$ cat config.mk
export PLATFORM = ihp-sg13g2
export DESIGN_NAME = jtpinpon_romarb
export DESIGN_NICKNAME = d
export VERILOG_FILES = /design/src/rtl/jtpinpon_romarb.sv
export SDC_FILE = /design/constraint.sdc
export NUM_CORES = 1
export LEC_CHECK = 0
export BUFFER_PORTS_ARGS = -buffer_cell sg13g2_buf_2
export CAP_MARGIN = 20
export CORE_ASPECT_RATIO = 1.75
export CORE_MARGIN = 17
export CORE_UTILIZATION = 35
export CTS_CLUSTER_DIAMETER = 150
export DETAILED_ROUTE_END_ITERATION = 8
export SYNTH_ARGS = -nofsm -noshare
export SYNTH_HDL_FRONTEND = slang
export SYNTH_SLANG_ARGS = --single-unit
$ cat constraint.sdc
create_clock -name clk -period 1.6 [get_ports clk]
set_input_delay 0.08 -clock clk [delete_from_list [all_inputs] [get_ports clk]]
set_output_delay 0.08 -clock clk [all_outputs]
set_load 0.01 [all_outputs]
$ cat src/rtl/jtpinpon_romarb.sv
`default_nettype none
// ============================================================================
//  Module      : jtpinpon_romarb
//  Description : Shares one SDRAM read slot between the scroll (char) and
//                object ROM fetchers of the Pin Pon video. Each client sees
//                a ROM-like cs/addr/data/ok port backed by a one-entry cache
//                of the last word fetched. Misses are serialised onto the
//                SDRAM req/ack/dst handshake with round-robin priority.
//  Ports       : clk, rst                      - clock, sync active-high reset
//                scr_cs/scr_addr/scr_data/scr_ok - scroll ROM client port
//                obj_cs/obj_addr/obj_data/obj_ok - object ROM client port
//                sdr_addr/sdr_req              - SDRAM read request (registered)
//                sdr_ack/sdr_dst/sdr_data      - SDRAM accept / data strobe / data
//  Revision    : 1.0 - initial release
// ============================================================================
module jtpinpon_romarb #(
    parameter int          SCR_AW     = 13,
    parameter int          OBJ_AW     = 13,
    parameter logic [21:0] SCR_OFFSET = 22'h0,
    parameter logic [21:0] OBJ_OFFSET = 22'h2000,
    parameter int          TIMEOUT    = 63
) (
    input  logic              clk,
    input  logic              rst,
    input  logic              scr_cs,
    input  logic [SCR_AW-1:0] scr_addr,
    output logic [31:0]       scr_data,
    output logic              scr_ok,
    input  logic              obj_cs,
    input  logic [OBJ_AW-1:0] obj_addr,
    output logic [31:0]       obj_data,
    output logic              obj_ok,
    output logic [21:0]       sdr_addr,
    output logic              sdr_req,
    input  logic              sdr_ack,
    input  logic              sdr_dst,
    input  logic [31:0]       sdr_data
);

    localparam int         c_tagw    = (SCR_AW > OBJ_AW) ? SCR_AW : OBJ_AW;
    localparam logic [5:0] c_timeout = 6'(TIMEOUT);

    typedef enum logic [1:0] {
        ST_IDLE = 2'd0,
        ST_REQ  = 2'd1,
        ST_WAIT = 2'd2
    } state_t;

    state_t            r_state;
    logic              r_rr;        // 0: scroll granted last on contention, 1: object
    logic              r_owner;     // 0: scroll, 1: object
    logic [c_tagw-1:0] r_ptag;      // address issued for the transaction in flight
    logic [5:0]        r_cnt;
    logic              r_sdr_req;
    logic [21:0]       r_sdr_addr;

    logic              r_scr_valid;
    logic [SCR_AW-1:0] r_scr_tag;
    logic [31:0]       r_scr_data;
    logic              r_obj_valid;
    logic [OBJ_AW-1:0] r_obj_tag;
    logic [31:0]       r_obj_data;

    logic w_scr_hit, w_obj_hit;
    logic w_scr_pend, w_obj_pend;
    logic w_busy;
    logic w_gnt_obj;
    logic w_fill;
    logic [5:0] w_cnt_nxt;

    // Hits are purely combinational so a cached word costs no extra latency.
    assign w_scr_hit = scr_cs & r_scr_valid & (scr_addr == r_scr_tag);
    assign w_obj_hit = obj_cs & r_obj_valid & (obj_addr == r_obj_tag);

    // The client whose fetch is already in flight must not queue a duplicate.
    assign w_busy     = (r_state != ST_IDLE);
    assign w_scr_pend = scr_cs & ~w_scr_hit & ~(w_busy & ~r_owner);
    assign w_obj_pend = obj_cs & ~w_obj_hit & ~(w_busy &  r_owner);

    // Sole requester wins; on contention the client not named by r_rr wins.
    assign w_gnt_obj = w_obj_pend & (~w_scr_pend | ~r_rr);

    // Data accepted in WAIT, or in REQ when it coincides with the ack.
    assign w_fill = sdr_dst & ((r_state == ST_WAIT) | ((r_state == ST_REQ) & sdr_ack));

    assign w_cnt_nxt = r_cnt + 6'd1;

    always_ff @(posedge clk) begin
        if (rst) begin
            r_state     <= ST_IDLE;
            r_rr        <= 1'b0;
            r_owner     <= 1'b0;
            r_ptag      <= '0;
            r_cnt       <= 6'd0;
            r_sdr_req   <= 1'b0;
            r_sdr_addr  <= 22'd0;
            r_scr_valid <= 1'b0;
            r_scr_tag   <= '0;
            r_scr_data  <= 32'd0;
            r_obj_valid <= 1'b0;
            r_obj_tag   <= '0;
            r_obj_data  <= 32'd0;
        end else begin
            if (w_fill) begin
                if (r_owner) begin
                    r_obj_valid <= 1'b1;
                    r_obj_tag   <= r_ptag[OBJ_AW-1:0];
                    r_obj_data  <= sdr_data;
                end else begin
                    r_scr_valid <= 1'b1;
                    r_scr_tag   <= r_ptag[SCR_AW-1:0];
                    r_scr_data  <= sdr_data;
                end
            end

            case (r_state)
                ST_IDLE: begin
                    if (w_scr_pend | w_obj_pend) begin
                        if (w_scr_pend & w_obj_pend) begin
                            r_rr <= w_gnt_obj;
                        end
                        r_owner <= w_gnt_obj;
                        if (w_gnt_obj) begin
                            r_ptag     <= c_tagw'(obj_addr);
                            r_sdr_addr <= OBJ_OFFSET + 22'(obj_addr);
                        end else begin
                            r_ptag     <= c_tagw'(scr_addr);
                            r_sdr_addr <= SCR_OFFSET + 22'(scr_addr);
                        end
                        r_sdr_req <= 1'b1;
                        r_state   <= ST_REQ;
                    end
                end
                ST_REQ: begin
                    if (sdr_ack) begin
                        r_sdr_req <= 1'b0;
                        r_cnt     <= 6'd0;
                        r_state   <= sdr_dst ? ST_IDLE : ST_WAIT;
                    end
                end
                ST_WAIT: begin
                    if (sdr_dst) begin
                        r_state <= ST_IDLE;
                    end else begin
                        // Abandon the fetch after TIMEOUT silent cycles; the
                        // cache is left untouched and the miss re-arbitrates.
                        r_cnt <= w_cnt_nxt;
                        if (w_cnt_nxt == c_timeout) begin
                            r_state <= ST_IDLE;
                        end
                    end
                end
                default: begin
                    r_state   <= ST_IDLE;
                    r_sdr_req <= 1'b0;
                end
            endcase
        end
    end

    assign scr_ok   = w_scr_hit;
    assign obj_ok   = w_obj_hit;
    assign scr_data = r_scr_data;
    assign obj_data = r_obj_data;
    assign sdr_req  = r_sdr_req;
    assign sdr_addr = r_sdr_addr;

endmodule
`default_nettype wire

Yosys cells after proc, flatten, opt, wreduce, memory -nomap -nowiden

Cells that the tools add are included.

Add/subtract/negate cells: 2
Equal/unequal tests: 9
Muxes and demuxes: 14
Bitwise gates (word level): 25
Reduce and logical (&&, ||, !) cells: 10

Operator list:

| kind                                                                  | number |
|---|---|
| 13-bit equality test                                                  | 2 |
| 14-bit by 13-bit adder with 15-bit output, first input constant       | 1 |
| 15-bit 2-to-1 mux                                                     | 1 |
| 1-bit AND                                                             | 14 |
| 13-bit 2-to-1 mux                                                     | 1 |
| 6-bit 2-to-1 mux                                                      | 2 |
| 6-bit case mux with 2 select lines                                    | 1 |
| 3-bit AND reduction                                                   | 4 |
| 2-bit 2-to-1 mux                                                      | 5 |
| 1-bit NOT                                                             | 8 |
| 6-bit by 1-bit adder with 6-bit output, second input constant         | 1 |
| 6-bit equality test, second input constant                            | 1 |
| 2-bit != test, second input constant                                  | 3 |
| 2-bit case mux with 3 select lines                                    | 1 |
| 2-bit AND reduction                                                   | 3 |
| 2-bit nonzero test                                                    | 2 |
| 3-bit by 2-bit != test with 1-bit output, second input constant       | 1 |
| 1-bit bitwise OR                                                      | 3 |
| 1-bit case mux with 3 select lines                                    | 1 |
| 2-bit by 1-bit equality test with 1-bit output, second input constant | 1 |
| 2-bit equality test, second input constant                            | 1 |
| 2-bit zero test                                                       | 1 |
| 1-bit 2-to-1 mux                                                      | 2 |

Flip-flop bits (word level): 138
Word-level logic and storage cells: 73

Longest topological paths before layout

Gate-level depths: netlist (run 1).

Depth after elaboration: 9
Mapped depth: 9

Least setup slack after synthesis (run 1)

Ideal clock, no wire load.

Kind: register -> register
From: reg r_scr_tag[3]
To: reg r_ptag[3]
Setup time: 0.138 ns
Data arrival time: 1.207 ns
Required time: 1.462 ns
Setup slack: 0.255 ns
Cell stages (with the launch flop): 9
Period minus slack after synthesis: 1.345 ns
Path through: dfrbpq_1 xor2_1 nor4_2 nand4_1 a221oi_1 buf_8 buf_16 a21oi_2 a221oi_1

Cells in the longest elaborated chain, start to end: 9
Elaborated cells between the ends (all ways): 11
Those cells by class: eq/ne: 1; mux: 1; bitwise: 8; reduce/logical: 1

Ends and longest elaborated chain:

| item                       | line | text |
|---|---|---|
| from (decl)                | 58   | `logic [SCR_AW-1:0] r_scr_tag;` |
| from (signal assigned)     | 111  | `r_scr_tag <= r_ptag[SCR_AW-1:0];` |
| 13-bit equality test (*)   | 72   | `assign w_scr_hit = scr_cs & r_scr_valid & (scr_addr == r_scr_tag);` |
| 1-bit AND (*)              | 72   |  |
| 1-bit NOT (*)              | 77   | `assign w_scr_pend = scr_cs & ~w_scr_hit & ~(w_busy & ~r_owner);` |
| 1-bit AND (*) (2 in a row) | 77   |  |
| 1-bit NOT                  | 81   | `assign w_gnt_obj = w_obj_pend & (~w_scr_pend \| ~r_rr);` |
| 1-bit bitwise OR           | 81   |  |
| 1-bit AND                  | 81   |  |
| 13-bit 2-to-1 mux          | 123  | `if (w_gnt_obj) begin` |
| to (signal assigned)       | 124  | `r_ptag <= c_tagw'(obj_addr);` |
| to (signal assigned)       | 127  | `r_ptag <= c_tagw'(scr_addr);` |
| to (decl)                  | 52   | `logic [c_tagw-1:0] r_ptag;` |

Mark *: on every way between the ends. The rest lies on a longest branch, timed or not.
A chain may end at the register's enable or synchronous reset.

Worst setup path after layout (run 1)

From: reg r_obj_tag[0]
To: reg r_ptag[5]

Cells in the longest elaborated chain, start to end: 7
Elaborated cells between the ends (all ways): 9
Those cells by class: eq/ne: 1; mux: 1; bitwise: 6; reduce/logical: 1

Ends and longest elaborated chain:

| item                                                            | line    | text |
|---|---|---|
| from (decl)                                                     | 61      | `logic [OBJ_AW-1:0] r_obj_tag;` |
| from (signal assigned)                                          | 107     | `r_obj_tag <= r_ptag[OBJ_AW-1:0];` |
| 13-bit equality test (*)                                        | 73      | `assign w_obj_hit = obj_cs & r_obj_valid & (obj_addr == r_obj_tag);` |
| 1-bit AND (*)                                                   | 73      |  |
| 1-bit NOT (*)                                                   | 78      | `assign w_obj_pend = obj_cs & ~w_obj_hit & ~(w_busy & r_owner);` |
| 1-bit AND (*) (2 in a row)                                      | 78      |  |
| 1-bit AND / 1-bit bitwise OR (equally long branches)            | 81, 118 |  |
| 13-bit 2-to-1 mux / 2-bit AND reduction (equally long branches) | --      |  |

Marks and branches as above.

==> results_dict.tcl, run 1 <==
set metrics [dict create \
    place_inst 885 \
    rows 59 \
    cts-htree-levels 5 \
    ys_warn_count 1 \
    cts_buffers 49 \
    drc 0 \
    start_kind "register" \
    final_common_cell "nand2_1" \
    first_pass_iters 4 \
    cts_tree "built" \
    routabilityCongestion 0.551 \
    arrival_ns 1.78 \
    wl_metal4_um 870 \
    initial_core_util 0.354 \
    hold_viol 0 \
    worstPathMaxFanout 6 \
    ios 153 \
    synth-seq-area-share 0.561 \
    place.detailed.hpwl_um 18400 \
    period_share 0.973 \
    grt_pass1_wl_um 37900 \
    leakage_nw 945 \
    critPathKind "reg2reg" \
    insertion_delay_ns 0.37 \
    final_net_count 1072 \
    die_w_um 163 \
    tapCellCount 0 \
    cts.reportedPaths.clkPinSlew_ns 0.02 \
    ys_seq_elements 116 \
    final_cell_mix "192 x nand2_1, 152 x buf_2, 116 x dfrbpq_1, 116 x tiehi, 105 x a21oi_1" \
    syn2layout_area_growth_pct 49.9 \
    seqCellArea_um2 5680 \
    fin_crit_ns 1.56 \
    fmax_ghz 0.642 \
    relSlewSlack 0.906 \
    dr_total_vias 5298 \
    fp.dieH_um 259 \
    viasPerCell 5.20 \
    drv_fanout 1 \
    wl_per_cell_um 24.5 \
    detail-route-antenna-nets 0 \
    synth_ff_type "dfrbpq_1" \
    antenna_found_initial 0 \
    multiInputGateArea_um2 3860 \
    synth.distinct_cells 31 \
    setup_violations 0 \
    wl_metal2_um 13800 \
    worst_clock_skew_ns 0.00532 \
    drv_cap 0 \
    outcome "finished with violations" \
    grt_pass1_vias 5445 \
    p_per_area_nw_per_um2 587 \
    grt_max_degree 17 \
    drive_gt1_frac 0.224 \
    diodes 0 \
    p_total_mw 8.91 \
    drt_iter0_markers 292 \
    path_cells "xor2_1 > or4_1 > or4_1 > a22oi_1 > buf_8 > buf_1 > buf_1 > a21oi_2 > a221oi_1" \
    max-vdd-ir-drop_uv 12900 \
    final_core_util 0.531 \
    overflow 0 \
    slew_viol_final 0 \
    critical_path.max_stage_delay_ns 0.24 \
    synthCells 612 \
    worst_pin_slew_ns 0.236 \
    endpoint_kind "register" \
    worstPathRequired_ns 1.82 \
    synth.avg_cell_area_um2 16.5 \
    violations "max-fanout violations" \
    nFillCells 1614 \
    fin_cells 1018 \
    cts_root_buf "buf_8" \
    wirelength_um 25000 \
    clkSinkCount 116 \
    syn_area_um2 10100 \
    slowest_stage "or4_1" \
    metal3WireLength_um 10300 \
    portBuffers 144 \
    grt_usage 0.0818 \
    clockBufferDepth 3 \
    rsz0062_at_grt "true" \
    core_area_um2 28600 \
    dieArea_um2 42100 \
    hold_path.class "in2reg" \
]
-- cells by family (layout without fill, tap and decap cells) --
family                 count (synthesis)  after routing  share of synthesized area
AND/OR/NAND/NOR                      258            258                      0.203
AO/OA/AOI/OAI                        131            131                      0.129
flip-flops                           116            116                      0.561
buffers and inverters                 71            355                     0.0570
XOR/XNOR                              33             33                     0.0473
other                                  2            124                    0.00143
multiplexers                           1              1                    0.00179
-- layout make-up --
| cell class | instances | area share |
|---|---|---|
| Timing Repair Buffer | 274 | 0.201 |
| Inverter | 20 | 0.00717 |
| Sequential cell | 116 | 0.375 |
| Clock buffer | 49 | 0.0991 |
| Clock inverter | 12 | 0.00430 |
| Multi-Input combinational cell | 423 | 0.255 |
| Tie cell | 124 | 0.0593 |
-- cell usage after synthesis, types with 5 or more instances --
cell type  number  area (um^2)
nand2_1       193         1400
dfrbpq_1      116         5680
a21oi_1       105          953
buf_1          39          283
xor2_1         24          348
inv_1          20          109
nand2b_1       16          145
a221oi_1       14          203
nor2_1         14          102
xnor2_1         9          131
buf_2           7         63.5
a21oi_2         6         87.1
and2_1          6         54.4
nor4_1          6         65.3
nand4_1         5         54.4
-- routing by layer --
metal | track usage | share of wire | vias up
Metal1 | - | - | 2792
Metal2 | 0.220 | 0.55 | 2376
Metal3 | 0.117 | 0.41 | 130
Metal4 | 0.00108 | 0.035 | 0
Metal5 | 0 | 0 | -
-- path summary, 6_finish.rpt --
kind | from | to | slack, ns | depth (start not counted)
worst max-delay path | r_obj_tag[0] | r_ptag[5] | 0.04 | 9
worst min-delay path | obj_cs | r_rr | 0.1 | 5
worst max register to register | r_obj_tag[0] | r_ptag[5] | 0.04 | 9
worst min register to register | obj_data[27] | obj_data[27] | 0.29 | 2
-- registers in the layout (all words and copies together) (netlist names), 2 cells and up --
register / flops
r_state: 2
r_ptag: 12
scr_data: 32
obj_data: 32
r_scr_tag: 13
r_obj_tag: 13
sdr_addr: 2
r_cnt: 6
-- critical path, delay by kind of cell (launching register included) --
| family | cells | cell delay [ns] |
|---|---|---|
| simple gates | 2 | 0.46 |
| compound gates | 3 | 0.31 |
| buf+inv | 3 | 0.29 |
| flops | 1 | 0.20 |
| xor+xnor | 1 | 0.17 |
-- timing repair --
item | 4_1_cts | 5_1_grt
setup buffers | 0 | 11
resized for setup | 0 | 6
hold buffers | 61 | 0
setup endpoints to repair | 0 | 20
hold endpoints to repair | 81 | 0
-- report_power, final --
part	total [mW]	internal (mW)	switching, mW
sequential	4.11	4.06	0.0542
combinational	0.632	0.312	0.320
clock	4.17	2.98	1.19
total	8.91	7.35	1.56
-- metrics by stage --
| step | area, um^2 | setup TNS (ns) | hold slack, ns | worst slack, ns |
|---|---|---|---|---|
| after global routing | 15200 | -0.0945 | 0.101 | -0.0394 |
| after floorplan | 11000 | 0 | 0.139 | 0.255 |
| after global placement | 12500 | 0 | 0.229 | 0.110 |
| final | 15200 | 0 | 0.0984 | 0.0427 |
| after detailed placement | 12500 | 0 | 0.237 | 0.0913 |
| after CTS | 15100 | 0 | 0.0648 | 0.0732 |
Power figures use the tool's default switching activity.
==> run 2, diff against run 1 <==
- CTS_BUF_LIST: unset -> sg13g2_buf_8
==> run 2 against run 1 <==
  * First-iteration DRC count up 9.6%
  * Critical path depth grew 1
  * Combinational power shrank 3.8%
  * Count of clock-buffer cells in the layout did not move
  * Non-clock buffer count fell by 16
  * Total power fell by 9.8%
  * Flip-flop and latch count unchanged
  * Fmax increased by 0.61%
  * Register-to-register slack better by 0.05 ns
  * Via count fell by 1.2%
  * The flow still finishes with violations (max-fanout violations)
==> results_dict.tcl, run 2 (synthesis results as in run 1) <==
set metrics [dict create \
    final_core_util 0.511 \
    initial_core_util 0.354 \
    slowest_stage "dlygate4sd3_1" \
    core_area_um2 28600 \
    period_share 0.967 \
    viasPerCell 5.23 \
    cts-htree-levels 5 \
    drv_cap 0 \
    leakage_nw 963 \
    drt_iter0_markers 320 \
    insertion_delay_ns 0.30 \
    syn2layout_area_growth_pct 44.2 \
    nFillCells 1667 \
    wl_per_cell_um 24.5 \
    overflow 0 \
    ios 153 \
    outcome "finished with violations" \
    fin_crit_ns 1.55 \
    clockBufferDepth 3 \
    hold_viol 0 \
    fmax_ghz 0.646 \
    critical_path.max_stage_delay_ns 0.37 \
    rsz0062_at_grt "false" \
    max-vdd-ir-drop_uv 12300 \
    drv_fanout 1 \
    endpoint_kind "register" \
    hold_path.class "in2reg" \
    routabilityCongestion 0.551 \
    worstPathRequired_ns 1.75 \
    detail-route-antenna-nets 0 \
    arrival_ns 1.70 \
    p_per_area_nw_per_um2 551 \
    dp_slack_ns 0.0913 \
    dpl-instance-area_um2 12500 \
    worst_slack_ns 0.0521 \
    cts_tree "built" \
    cts.reportedPaths.clkPinSlew_ns 0.02 \
    final_cell_mix "192 x nand2_1, 153 x buf_2, 116 x dfrbpq_1, 116 x tiehi, 105 x a21oi_1" \
    critPathKind "in2reg" \
    final_net_count 1056 \
    cts_root_buf "buf_8" \
    drc 0 \
    worstPathMaxFanout 8 \
    relSlewSlack 0.903 \
    multiInputGateArea_um2 3850 \
    seqCellArea_um2 5680 \
    holdWs_ns 0.0202 \
    diodes 0 \
    start_kind "input pin" \
    fp.dieH_um 259 \
    rows 59 \
    slew_viol_final 0 \
    drive_gt1_frac 0.228 \
    antenna_found_initial 0 \
    clkSinkCount 116 \
    setup_violations 0 \
    wirelength_um 24600 \
    die_w_um 163 \
    worst_pin_slew_ns 0.243 \
    worst_clock_skew_ns 0.00807 \
    dr_total_vias 5236 \
    violations "max-fanout violations" \
    place.detailed.hpwl_um 18400 \
    dieArea_um2 42100 \
    setup_tns_ns 0 \
    tapCellCount 0 \
    portBuffers 144 \
    first_pass_iters 5 \
    grt_pass1_vias 5393 \
    cts_buffers 49 \
    finish.instance_area_um2 14600 \
    grt_pass1_wl_um 37400 \
    final_common_cell "nand2_1" \
    path_cells "dlygate4sd3_1 > buf_2 > xor2_1 > or4_1 > or4_1 > a22oi_1 > buf_2 > buf_4 > a21oi_2 > a221oi_1" \
    grt_max_degree 17 \
    grt_usage 0.0804 \
]
-- run 2: changes by cell type in the layout (fill, tap and decap cells not counted), sizes merged --
cell,previous run,this run
dlygate4sd3,61,50
buf,262,257
-- run 2: routing by layer --
metal | routed length, um | share of wire | global-route usage
Metal2 | 13600 | 0.56 | 0.214
Metal3 | 10200 | 0.42 | 0.118
Metal4 | 677 | 0.028 | 0
Metal5 | 31 | 0.0013 | 0
-- run 2: worst paths after layout --
check	cells past startpoint	startpoint	slack (ns)	to
hold / removal	3	scr_addr[11]	0.02	r_ptag[11]
setup / recovery	10	obj_addr[8]	0.05	r_ptag[4]
hold reg to reg	2	obj_data[27]	0.29	obj_data[27]
setup reg to reg	8	r_obj_tag[2]	0.09	r_ptag[4]
-- run 2: where the power goes --
| group | switching (mW) | total, mW | internal, mW |
|---|---|---|---|
| Combinational | 0.314 | 0.608 | 0.294 |
| Sequential | 0.0534 | 4.11 | 4.06 |
| Clock | 1.07 | 3.32 | 2.26 |
-- run 2: stage by stage --
stage | power, mW | instances
3_3_place_gp | 4.65 | 883
4_1_cts | 8.07 | 995
5_1_grt | 8.32 | 1002
3_5_place_dp | 4.66 | 885
2_1_floorplan | 4.41 | 734
6_report | 8.04 | 1002
-- run 2: layout make-up --
cell class,instances,share of cell area
clock inverters,12,0.00447
tie cells,124,0.0616
repair buffers,258,0.194
clock buffers,49,0.0792
inverters,20,0.00746
flip-flops and latches,116,0.389
multi-input cells,423,0.264
-- run 2: worst max-delay path, delay by kind of cell --
kind,cells,cell delay (ns)
AOI/OAI and AO/OA,3,0.31
xor gates and xnor gates,1,0.13
and+or+nand+nor,2,0.47
buffers and inverters,4,0.70
-- run 2: what timing repair did --
| item | 4_1_cts | 5_1_grt |
|---|---|---|
| hold endpoints to repair | 79 | 1 |
| setup buffers | 0 | 6 |
| hold buffers | 49 | 1 |
| endpoints found under the setup margin | 0 | 21 |
| resized for setup | 0 | 6 |
